$ cat config.mk
export PLATFORM = ihp-sg13g2
export DESIGN_NAME = neuron_seq_ctrl
export DESIGN_NICKNAME = d
export VERILOG_FILES = /design/src/rtl/neuron_seq_ctrl.sv
export SDC_FILE = /design/constraint.sdc
export NUM_CORES = 1
export LEC_CHECK = 0
export BUFFER_PORTS_ARGS = -buffer_cell sg13g2_buf_2
export CORE_UTILIZATION = 39
export CTS_CLUSTER_SIZE = 4
export DETAILED_ROUTE_END_ITERATION = 7
export GPL_ROUTABILITY_DRIVEN = 0
export PLACE_DENSITY = 0.64
export RECOVER_POWER = 50
export SYNTH_ARGS = -nofsm -noshare
export SYNTH_HDL_FRONTEND = slang
export SYNTH_SLANG_ARGS = --single-unit
export TNS_END_PERCENT = 1
$ cat constraint.sdc
create_clock -name clk_i -period 3.25 [get_ports clk_i]
set_input_delay 0.4875 -clock clk_i [delete_from_list [all_inputs] [get_ports clk_i]]
set_output_delay 0.4875 -clock clk_i [all_outputs]
set_load 0.005 [all_outputs]
$ cat src/rtl/neuron_seq_ctrl.sv
// Sequencer for the 8-input output neuron: serial x/w loading, enable/loss strobes, sample and batch counting.
// Optional feature macro: NEURON_SEQ_WEIGHT_HOLD_EN (weights are loaded only for the first sample of a batch).
module neuron_seq_ctrl #(
  parameter int N_IN      = 8,
  parameter int X_W       = 10,
  parameter int W_W       = 8,
  parameter int N_SAMPLES = 4,
  localparam int CNT_W    = $clog2(N_SAMPLES + 1),
  localparam int IDX_W    = $clog2(2 * N_IN)
) (
  input  logic                  clk_i,
  input  logic                  rst_i,
  input  logic                  start_i,
  input  logic                  abort_i,
  input  logic [X_W-1:0]        data_i,
  input  logic                  data_valid_i,
  output logic                  data_ready_o,
  output logic [N_IN*X_W-1:0]   x_bus_o,
  output logic [N_IN*W_W-1:0]   w_bus_o,
  output logic                  neuron_en_o,
  output logic                  f0_pass_o,
  output logic                  busy_o,
  output logic                  sample_done_o,
  output logic                  batch_done_o,
  output logic [CNT_W-1:0]      sample_cnt_o
);

  typedef enum logic [2:0] {
    IDLE    = 3'd0,
    LOAD    = 3'd1,
    COMPUTE = 3'd2,
    LOSS    = 3'd3,
    DONE    = 3'd4
  } state_t;

  state_t           state;
  state_t           next_state;
  logic [IDX_W-1:0] idx;
  logic [IDX_W-1:0] last_idx;
  logic             accept;
  logic             last_word;
  logic             hold_w;

  assign accept    = (state == LOAD) && data_valid_i;
  assign last_idx  = hold_w ? IDX_W'(N_IN - 1) : IDX_W'(2 * N_IN - 1);
  assign last_word = (idx == last_idx);

`ifdef NEURON_SEQ_WEIGHT_HOLD_EN
  logic w_loaded;

  // Remembers that this batch already has its weights; cleared by abort or a new batch.
  always_ff @(posedge clk_i or posedge rst_i) begin
    if (rst_i) begin
      w_loaded <= 1'b0;
    end else if (abort_i || ((state == IDLE) && start_i)) begin
      w_loaded <= 1'b0;
    end else if (accept && last_word) begin
      w_loaded <= 1'b1;
    end
  end

  assign hold_w = w_loaded;
`else
  assign hold_w = 1'b0;
`endif

  // State register.
  always_ff @(posedge clk_i or posedge rst_i) begin
    if (rst_i) begin
      state <= IDLE;
    end else begin
      state <= next_state;
    end
  end

  // Next-state logic; abort overrides every transition.
  always_comb begin
    next_state = state;
    case (state)
      IDLE:    if (start_i) next_state = LOAD; else next_state = IDLE;
      LOAD:    if (accept && last_word) next_state = COMPUTE; else next_state = LOAD;
      COMPUTE: next_state = LOSS;
      LOSS:    next_state = DONE;
      DONE:    if (sample_cnt_o == CNT_W'(N_SAMPLES)) next_state = IDLE; else next_state = LOAD;
      default: next_state = IDLE;
    endcase
    if (abort_i) begin
      next_state = IDLE;
    end else begin
      next_state = next_state;
    end
  end

  // Word index, lane registers and sample counter.
  always_ff @(posedge clk_i or posedge rst_i) begin
    if (rst_i) begin
      idx          <= {IDX_W{1'b0}};
      x_bus_o      <= {(N_IN*X_W){1'b0}};
      w_bus_o      <= {(N_IN*W_W){1'b0}};
      sample_cnt_o <= {CNT_W{1'b0}};
    end else begin
      if (abort_i || (state == IDLE)) begin
        idx <= {IDX_W{1'b0}};
      end else if (accept) begin
        idx <= last_word ? {IDX_W{1'b0}} : idx + IDX_W'(1);
      end
      for (int k = 0; k < N_IN; k++) begin
        if (accept && (idx == IDX_W'(k))) begin
          x_bus_o[k*X_W +: X_W] <= data_i;
        end
        if (accept && (idx == IDX_W'(N_IN + k))) begin
          w_bus_o[k*W_W +: W_W] <= data_i[W_W-1:0];
        end
      end
      // Count survives abort and batch end; only an honoured start clears it.
      if ((state == IDLE) && start_i && !abort_i) begin
        sample_cnt_o <= {CNT_W{1'b0}};
      end else if ((state == LOSS) && !abort_i) begin
        sample_cnt_o <= sample_cnt_o + CNT_W'(1);
      end
    end
  end

  // Strobes registered from the next state so they align with the state they decode.
  always_ff @(posedge clk_i or posedge rst_i) begin
    if (rst_i) begin
      data_ready_o  <= 1'b0;
      neuron_en_o   <= 1'b0;
      f0_pass_o     <= 1'b0;
      busy_o        <= 1'b0;
      sample_done_o <= 1'b0;
      batch_done_o  <= 1'b0;
    end else begin
      data_ready_o  <= (next_state == LOAD);
      neuron_en_o   <= (next_state == COMPUTE) || (next_state == LOSS);
      f0_pass_o     <= (next_state == LOSS);
      busy_o        <= (next_state != IDLE);
      sample_done_o <= (next_state == DONE);
      batch_done_o  <= (next_state == DONE) &&
                       ((sample_cnt_o + CNT_W'(1)) == CNT_W'(N_SAMPLES));
    end
  end

endmodule

Word-level counts from Yosys, hierarchy flattened

Cells that the tools add are included.

Register bits: 160
Input port bits: 15
Output and inout port bits: 153
Logic and storage cells: 91

Add/subtract/negate cells: 2
Eq/ne operators: 25
Mux-type cells: 10
Reduce and logical (&&, ||, !) cells: 29

Operators by type and width:

| kind                  | number |
|---|---|
| $eq A4 B4 Y1 const B  | 8 |
| $logic_and A1 B1 Y1   | 21 |
| $eq A4 B3 Y1 const B  | 4 |
| $pmux W3 S5           | 1 |
| $eq A3 B2 Y1 const B  | 4 |
| $eq A3 B3 Y1 const B  | 4 |
| $mux W4               | 3 |
| $mux W3               | 3 |
| $eq A4 B2 Y1 const B  | 2 |
| $eq A3 B1 Y1 const B  | 2 |
| $add A4 B1 Y4 const B | 1 |
| $eq A4 B1 Y1 const B  | 1 |
| $logic_not A4 Y1      | 1 |
| $reduce_bool A2 Y1    | 2 |
| $add A3 B1 Y3 const B | 1 |
| $logic_not A3 Y1      | 1 |
| $reduce_bool A3 Y1    | 1 |
| $logic_or A1 B1 Y1    | 2 |
| $mux W1               | 2 |
| $mux W2               | 1 |
| $logic_not A1 Y1      | 1 |

Longest topological paths before layout

Gate-level depths: netlist of the first run.

Depth in word-level cells: 8
Mapped depth: 8
Mapped depth without buffers: 4

Least setup slack after synthesis of the first run

No wires, ideal clock.

Path kind: input -> register
Start point: input port data_valid_i
End point: register x_bus_o[20]
Setup time: 0.122 ns
Data arrival time: 1.209 ns
Slack: 1.918 ns
Cell stages on the path: 6
Cells stage by stage: nand2_1 -> or2_1 -> buf_2 -> nor4_2 -> buf_8 -> mux2_1

Cells in the longest elaborated chain, start to end: 2

Ends and longest elaborated chain:

| what                            | line | RTL |
|---|---|---|
| from (decl)                     | 16   | `input logic data_valid_i,` |
| $logic_and A1 B1 Y1             | 44   | `assign accept = (state == LOAD) && data_valid_i;` |
| $logic_and A1 B1 Y1             | 108  | `if (accept && (idx == IDX_W'(k))) begin` |
| to (signal assigned)            | 98   | `x_bus_o <= {(N_IN*X_W){1'b0}};` |
| to (signal, indexed assignment) | 109  | `x_bus_o[k*X_W +: X_W] <= data_i;` |
| to (decl)                       | 18   | `output logic [N_IN*X_W-1:0] x_bus_o,` |

No other way between the ends.
A chain may end at the register's enable or synchronous reset.

Worst setup path after layout of the first run

Start point: register idx[0]
End point: register x_bus_o[10]

Cells in the longest elaborated chain, start to end: 2

Ends and longest elaborated chain:

| what                   | line | RTL |
|---|---|---|
| from (decl)            | 38   | `logic [IDX_W-1:0] idx;` |
| from (signal assigned) | 97   | `idx <= {IDX_W{1'b0}};` |
| from (signal assigned) | 103  | `idx <= {IDX_W{1'b0}};` |
| from (signal assigned) | 105  | `idx <= last_word ? {IDX_W{1'b0}} : idx + IDX_W'(1);` |
| $eq A4 B1 Y1           | 108  |  |
| $logic_and A1 B1 Y1    | 108  |  |

No other way between the ends.

==> flow_summary.ini, run 1 <==
[yosys]
synth_cell_types = 29
avgSynthCellArea_um2 = 27.38
syn_area_mm2 = 0.01155
ys_seq_area_frac = 0.6699
synth_flop_cell = dfrbpq_1
synth_area_leaders = dfrbpq_1 (67%), mux2_1 (23%), buf_4 (1.5%), buf_1 (1.1%), nor2_1 (1.0%)
ys_ff_latch = 158
syn-num-nets = 437
yosysWarnings = 1
synthCells = 422
netlist.area_leader.share = 0.6699
yosys.area.top_type = dfrbpq_1

[worst_setup_path]
worstSetupPathType = flip-flop to flip-flop
cp-start-kind = flip-flop
crit_buf_inv = 1
path_cells = nor2b_1, nand4_1, nor3_1, buf_1, mux2_1
path_max_fanout = 8
cp-end-kind = flip-flop
cp_slowest_stage_delay_ps = 310
cp_slowest_cell = nand4_1
crit_family = simple AND/OR/NAND/NOR gates
arrival_ps = 1890
worstPathRequired_ps = 3490

[detailed_routing]
drt_wl_total_mm = 24.02
drc_errors = 0
first_pass_iters = 4
wl_per_cell_um = 37.01
drt_first_iter_violations = 155
final_antenna_net_count = 0
vias = 3829
viasPerCell = 5.900

[clocking]
cts_tree = built
insertion_delay_ps = 370
clockRootBuffer = buf_8
clock_sinks = 158
cts_buffer_depth = 3
cts.hold.buffers_added = 0
cts_buffers = 49
htreeDepth = 5
clk_pin_slew_ps = 30
post_cts_resized = 0
cts_setup_buffers = 0

[die]
pin_count = 168
coreArea_mm2 = 0.02923
die-area_mm2 = 0.04290
die_w_um = 207.1
start_util = 0.3953
rows = 45
die_y_um = 207.1
tapCellCount = 0

[global_routing]
antenna_found_initial = 0
track_usage = 0.07563
grt_max_degree = 17
grt_pass1_wl_mm = 35.44
gr-total-overflow = 0
grt_pass1_vias = 4483

[cells_and_area]
drive_gt1_frac = 0.1633
antennaDiodeCount = 0
register_area_mm2 = 0.007740
postLayoutCoreUtil = 0.4883
layout.nets = 664
final_common_cell = buf_1
design_area_mm2 = 0.01427
nFillCells = 1622
multi_input_area_mm2 = 0.003300
mostFrequentLayoutCells = buf_1 (165), dfrbpq_1 (158), mux2_1 (144)
area_growth_pct = 23.54

[timing]
timing.fmax_ghz = 0.6092
maxSlewViolCount = 0
rsz0062_at_grt = no
finClkSkew_ps = 4.551
finalCriticalPeriod_ps = 1642
finalCritPeriodShare = 0.5051
setup_viol = 0
whs_ps = 284.6
fin_tns_setup_ps = 0
drv_fanout = 1
slew_headroom = 0.7293
tightest_slew_ps = 678.7
hold_viol_final = 0

[pwr]
pwr_density_cell_mw_per_mm2 = 348.6
p_total_uw = 4975
ir_drop_uv = 6191
leakage_uw = 1.039

[place]
port_buffers = 167
dpl.hpwl_mm = 18.25
placed_area_mm2 = 0.01298

[worst_hold_path]
min_path_type = input port to flip-flop

[job]
maxCapViolCount = 0

[status]
violations = max-fanout violations
status = finished with violations
-- worst register-to-register path, stage by stage, from the launching register on --
cell and delay (ps):
dfrbpq_1 250, nor2b_1 130, nand4_1 310, nor3_1 320
buf_1 290, mux2_1 220
-- metal layers --
metal	up-vias	GRT usage	wire length (µm)
Metal1	2036	-	-
Metal2	1775	0.1818	12780
Metal3	18	0.1259	11150
Metal4	0	0	84
Metal5	-	0	0
-- sequential cells by signal (all words and copies together) (netlist names) --
register	cells
x_bus_o	80
batch_done_o	1
busy_o	1
idx	4
sample_cnt_o	3
f0_pass_o	1
state	2
sample_done_o	1
w_bus_o	64
data_ready_o	1
-- per-stage QoR --
step,setup slack (ps),instances
final,1608,649
after global placement,1421,598
after floorplan,1184,422
after CTS,1589,649
after global routing,1419,649
after detailed placement,1403,598
-- path summary, 6_finish.rpt --
path | slack [ps] | cells past startpoint | endpoint | start
max in group asynchronous | 1760 | 6 | x_bus_o[26] | rst_i
hold reg to reg | 300 | 1 | batch_done_o | sample_cnt_o[2]
min in group asynchronous | 480 | 2 | w_bus_o[57] | rst_i
hold / removal | 280 | 2 | idx[1] | abort_i
setup reg to reg | 1610 | 5 | x_bus_o[10] | idx[0]
setup / recovery | 1610 | 5 | x_bus_o[10] | idx[0]
-- area by class of cell --
class | count | share of cell area
sequential | 158 | 0.5423
multi-input combinational | 216 | 0.2312
timing repair buffer | 220 | 0.1189
clock buffer | 49 | 0.1054
inverter | 4 | 0.001525
clock inverter | 2 | 0.0007627
-- synth_stat cells, drive strengths merged, types with 3 or more instances --
cell	n
dfrbpq	158
mux2	144
buf	44
nor2	16
nand2	7
nor3	7
a21oi	6
nand3	6
inv	4
o21ai	4
and2	3
nand2b	3
nor4	3
or2	3
xor2	3
-- cells by family after synthesis --
| logic type | synth area share |
|---|---|
| compound gates | 0.009108 |
| simple gates | 0.04554 |
| buf+inv | 0.04303 |
| xor+xnor | 0.006281 |
| mux | 0.2261 |
| flops | 0.6699 |
-- power by group --
group,internal (µW),switching (µW)
clock,1460,641
sequential,2710,21.4
combinational,62.2,85.1
Note: power is estimated with default switching activity, not from simulation.
==> inputs of run 2 (changes only) <==
--- a/config.mk
+++ b/config.mk
@@ -10,7 +10,7 @@
 export CTS_CLUSTER_SIZE = 4
 export DETAILED_ROUTE_END_ITERATION = 7
 export GPL_ROUTABILITY_DRIVEN = 0
-export PLACE_DENSITY = 0.64
+export PLACE_DENSITY = 0.62
 export RECOVER_POWER = 50
 export SYNTH_ARGS = -nofsm -noshare
 export SYNTH_HDL_FRONTEND = slang
==> constraint.sdc (replaced) <==
create_clock -name clk_i -period 1.7 [get_ports clk_i]
set_input_delay 0.255 -clock clk_i [delete_from_list [all_inputs] [get_ports clk_i]]
set_output_delay 0.255 -clock clk_i [all_outputs]
set_load 0.005 [all_outputs]
==> run 2 against run 1 <==
Net effect: the run still ends with max-fanout violations unresolved; largest cell class unchanged; critical endpoint is now x_bus_o[58]; fmax grew 14%; sequential share of layout area decreased by 0.80 points; hold slack got worse by 230 ps; register-to-register slack lost 1300 ps; count of clock-buffer cells in the layout unchanged; global-route usage rose by 0.050 points; sequential power grew 91%; critical path type unchanged; final cell count grew 2.3%; non-clock buffer count grew 15.
==> flow_summary.ini, run 2 (synthesis results as in run 1) <==
[cells_and_area]
largest_reg_flops = 80
layout.nets = 679
largestRegisters = x_bus_o: 80 flops, w_bus_o: 64 flops, idx: 4 flops
drive_gt1_frac = 0.2244
area_growth_pct = 25.39
mostFrequentLayoutCells = dfrbpq_1 (158), mux2_1 (144), buf_1 (139)
final_common_cell = dfrbpq_1
nFillCells = 1598
antennaDiodeCount = 0
max_flop_register = x_bus_o

[detailed_routing]
final_antenna_net_count = 0
metal4WireLength_um = 292
first_pass_iters = 4
viasPerCell = 6.018
drc_errors = 0
vias = 3996
wl_per_cell_um = 36.72
drt_first_iter_violations = 152
drt_wl_total_mm = 24.38
wl_metal3_mm = 11.95
wl_metal2_mm = 12.14

[timing]
drv_fanout = 1
hold_viol_final = 0
tightest_slew_ps = 376.2
slew_headroom = 0.8500
fin_tns_setup_ps = 0
setup_viol = 0
finClkSkew_ps = 18.76
maxSlewViolCount = 0
whs_ps = 52.78
rsz0062_at_grt = no
timing.fmax_ghz = 0.6950
finalCritPeriodShare = 0.8464
finalCriticalPeriod_ps = 1439

[clocking]
cts.hold.buffers_added = 0
post_cts_resized = 0
clk_pin_slew_ps = 30
cts_buffers = 49
cts_setup_buffers = 0
clockRootBuffer = buf_8
cts_tree = built
clock_sinks = 158
insertion_delay_ps = 380
htreeDepth = 5
cts_buffer_depth = 3

[pwr]
leakage_uw = 1.028
ir_drop_uv = 26200
pwr_density_cell_mw_per_mm2 = 654.7

[worst_setup_path]
worstPathRequired_ps = 1960
cp-start-kind = flip-flop
path_max_fanout = 8
worstSetupPathType = flip-flop to flip-flop
cp-end-kind = flip-flop
arrival_ps = 1700

[status]
status = finished with violations
violations = max-fanout violations

[die]
die_w_um = 207.1
coreArea_mm2 = 0.02923
die_y_um = 207.1
tapCellCount = 0
pin_count = 168
die-area_mm2 = 0.04290
start_util = 0.3953
rows = 45

[global_routing]
gr-total-overflow = 0
grt_pass1_wl_mm = 35.44
grt_pass1_vias = 4496
antenna_found_initial = 0
grt_max_degree = 17
track_usage = 0.07613

[worst_hold_path]
min_path_type = input port to flip-flop

[place]
port_buffers = 167
dpl.hpwl_mm = 18.80

[job]
maxCapViolCount = 0
[run 2: report_power, final]
part	total, µW	internal [µW]	switching [µW]
Sequential	5210	5170	37.5
Combinational	282	120	162
Clock	3990	2790	1200
Total	9490	8080	1400
[run 2: metal layers]
layer   track usage  part of all wire  up-vias
Metal5            0                 0        -
Metal1            -                 -     2065
Metal2       0.1755              0.50     1904
Metal3       0.1326              0.49       27
Metal4            0             0.012        0
[run 2: area by class of cell]
| class | instances | area (µm²) | share of cell area |
|---|---|---|---|
| flip-flops and latches | 158 | 7740 | 0.5343 |
| multi-input cells | 216 | 3317 | 0.2289 |
| inverters | 4 | 21.77 | 0.001503 |
| clock buffers | 49 | 1504 | 0.1038 |
| repair buffers | 235 | 1894 | 0.1307 |
| clock inverters | 2 | 10.89 | 0.0007514 |
[run 2: path summary, 6_finish.rpt]
check	startpoint	end	slack (ps)	depth (start not counted)
max in group asynchronous	rst_i	x_bus_o[49]	690	5
min in group asynchronous	rst_i	x_bus_o[1]	420	3
worst min register to register	sample_cnt_o[2]	batch_done_o	290	1
worst max-delay path	idx[0]	x_bus_o[58]	260	5
worst min-delay path	abort_i	idx[1]	50	2
worst max register to register	idx[0]	x_bus_o[58]	260	5
[run 2: worst max-delay path, cell delays in order, from the launching register on]
cell      delay (ps)
dfrbpq_1         250
nor2b_1          140
nand4_1          300
nor2_1           260
buf_2            210
mux2_1           180
[run 2: through the flow]
step | setup WS [ps] | power, µW | area [µm²] | utilization | std cells
2_1_floorplan | 519.8 | 5392 | 11560 | - | 422
3_3_place_gp | 265.9 | 5553 | 13130 | 0.4492 | 613
3_5_place_dp | 232.2 | 5558 | 13130 | 0.4492 | 613
4_1_cts | 257.0 | 9564 | 14650 | 0.5011 | 664
5_1_grt | 170.0 | 9742 | 14490 | 0.4957 | 664
6_report | 261.2 | 9485 | 14490 | 0.4957 | 664
==> inputs of run 3 (changes only) <==
==> constraint.sdc (replaced) <==
create_clock -name clk_i -period 1.35 [get_ports clk_i]
set_input_delay 0.2025 -clock clk_i [delete_from_list [all_inputs] [get_ports clk_i]]
set_output_delay 0.2025 -clock clk_i [all_outputs]
set_load 0.005 [all_outputs]
==> run 3 against run 2 <==
Net effect: the run still ends with max-fanout violations unresolved; hold slack improved by 30 ps; highest routed layer unchanged; global-route usage barely moved; total power rose by 26%; routed wire length barely moved; design area rose by 0.85%; non-clock buffer count rose by 10; sequential cell count did not move; largest cell class unchanged.
==> flow_summary.ini, run 3 (synthesis results as in run 1) <==
[clocking]
cts_setup_buffers = 0
post_cts_resized = 0
cts_buffer_depth = 3
clockRootBuffer = buf_8
insertion_delay_ps = 370
clock_sinks = 158
cts_buffers = 49
clk_pin_slew_ps = 30
cts_tree = built
htreeDepth = 5

[place]
dpl.hpwl_mm = 18.70
port_buffers = 167

[cells_and_area]
mostFrequentLayoutCells = dfrbpq_1 (158), mux2_1 (144), buf_1 (139)
layout.nets = 689
drive_gt1_frac = 0.2344
largestRegisters = x_bus_o: 80 flops, w_bus_o: 64 flops, idx: 4 flops
largest_reg_flops = 80
max_flop_register = x_bus_o
final_common_cell = dfrbpq_1
antennaDiodeCount = 0
area_growth_pct = 26.46

[pwr]
leakage_uw = 1.021
pwr_density_cell_mw_per_mm2 = 819.2
ir_drop_uv = 7528

[detailed_routing]
first_pass_iters = 4
drt_wl_total_mm = 24.36
drt_first_iter_violations = 129
vias = 3960
final_antenna_net_count = 0
viasPerCell = 5.875
drc_errors = 0
wl_per_cell_um = 36.14

[worst_setup_path]
cp-end-kind = flip-flop
worstSetupPathType = flip-flop to flip-flop
worstRegToRegCells = 7
r2r_slack_ps = 100
worstPathRequired_ps = 1600
reg2reg_from = idx[0]
arrival_ps = 1500
path_max_fanout = 6
cp-start-kind = flip-flop
r2r-end = x_bus_o[78]

[status]
violations = max-fanout violations
status = finished with violations

[timing]
slew_headroom = 0.8598
whs_ps = 82.91
hold_viol_final = 0
fin_tns_setup_ps = 0
finClkSkew_ps = 5.576
maxSlewViolCount = 0
setup_viol = 0
drv_fanout = 1
finalCritPeriodShare = 0.9234
timing.fmax_ghz = 0.8022
finalCriticalPeriod_ps = 1247
tightest_slew_ps = 351.6
rsz0062_at_grt = no

[die]
rows = 45
die_y_um = 207.1
die-area_mm2 = 0.04290
coreArea_mm2 = 0.02923
die_w_um = 207.1
pin_count = 168
tapCellCount = 0
start_util = 0.3953

[worst_hold_path]
worstHoldPathCells = 2
min_from = data_i[0]
min_path_type = input port to flip-flop
hold_path_end = x_bus_o[20]

[global_routing]
top_usage_layer = Metal2
gr-total-overflow = 0
grt_pass1_vias = 4549
grt_util_metal4 = 0
metal2_usage = 0.1802
grt_pass1_wl_mm = 35.63
grt_max_degree = 17
track_usage = 0.07645
antenna_found_initial = 0
use_metal3 = 0.1301

[job]
maxCapViolCount = 0
## run 3: cell types whose count changed in the layout (fill, tap and decap cells not counted)
cell | previous run | this run
buf_2 | 95 | 101
buf_8 | 34 | 35
buf_4 | 0 | 2
dlygate4sd3_1 | 0 | 1
## run 3: final cells by class
| class | count | area, µm² |
|---|---|---|
| fillers | 1596 | 14620 |
| repair buffers | 245 | 2018 |
| inverters | 4 | 21.77 |
| flip-flops and latches | 158 | 7740 |
| clock buffers | 49 | 1504 |
| clock inverters | 2 | 10.89 |
| multi-input cells | 216 | 3317 |
## run 3: power breakdown
group          switching [µW]  internal (µW)
sequential               53.6           6510
combinational             205            160
clock                    1520           3510
## run 3: how the worst max path moves through the flow
| stage | start | to | slack (ps) | cells past startpoint |
|---|---|---|---|---|
| 2_1_floorplan | state[1] | x_bus_o[20] | 170 | 8 |
| 3_5_place_dp | data_valid_i | x_bus_o[1] | 70 | 7 |
| 5_1_grt | idx[2] | x_bus_o[63] | 10 | 5 |
| 6_report | idx[0] | x_bus_o[78] | 100 | 7 |
| 4_1_cts | idx[2] | x_bus_o[69] | 90 | 5 |
| 3_3_place_gp | data_valid_i | x_bus_o[0] | 90 | 7 |
## run 3: what timing repair did
action / in CTS / in global routing
setup endpoints to repair: 0 / 0
hold buffers: 1 / 0
endpoints found under the hold margin: 2 / 0
## run 3: per-stage QoR
| step | total power, µW | utilization | worst slack, ps | std cells | area (µm²) |
|---|---|---|---|---|---|
| finish | 11970 | 0.4999 | 103.4 | 674 | 14610 |
| detailed placement | 7008 | 0.4529 | 70.68 | 622 | 13240 |
| global placement | 7000 | 0.4529 | 89.95 | 622 | 13240 |
| floorplan | 6790 | - | 169.8 | 422 | 11560 |
| CTS | 12050 | 0.5053 | 92.55 | 674 | 14770 |
| global route | 12270 | 0.4999 | 9.555 | 674 | 14610 |
## run 3: critical path: stages (launching register included)
cell and delay [ps]:
dfrbpq_1 190, buf_1 130, nand2_1 80, or3_1 160, buf_1 120, nand2b_2 140
buf_2 160, mux2_1 160
## run 3: layer usage
| metal | wire, µm | vias up |
|---|---|---|
| Metal1 | - | 2094 |
| Metal3 | 11420 | 19 |
| Metal4 | 62 | 0 |
| Metal5 | 0 | - |
| Metal2 | 12880 | 1847 |
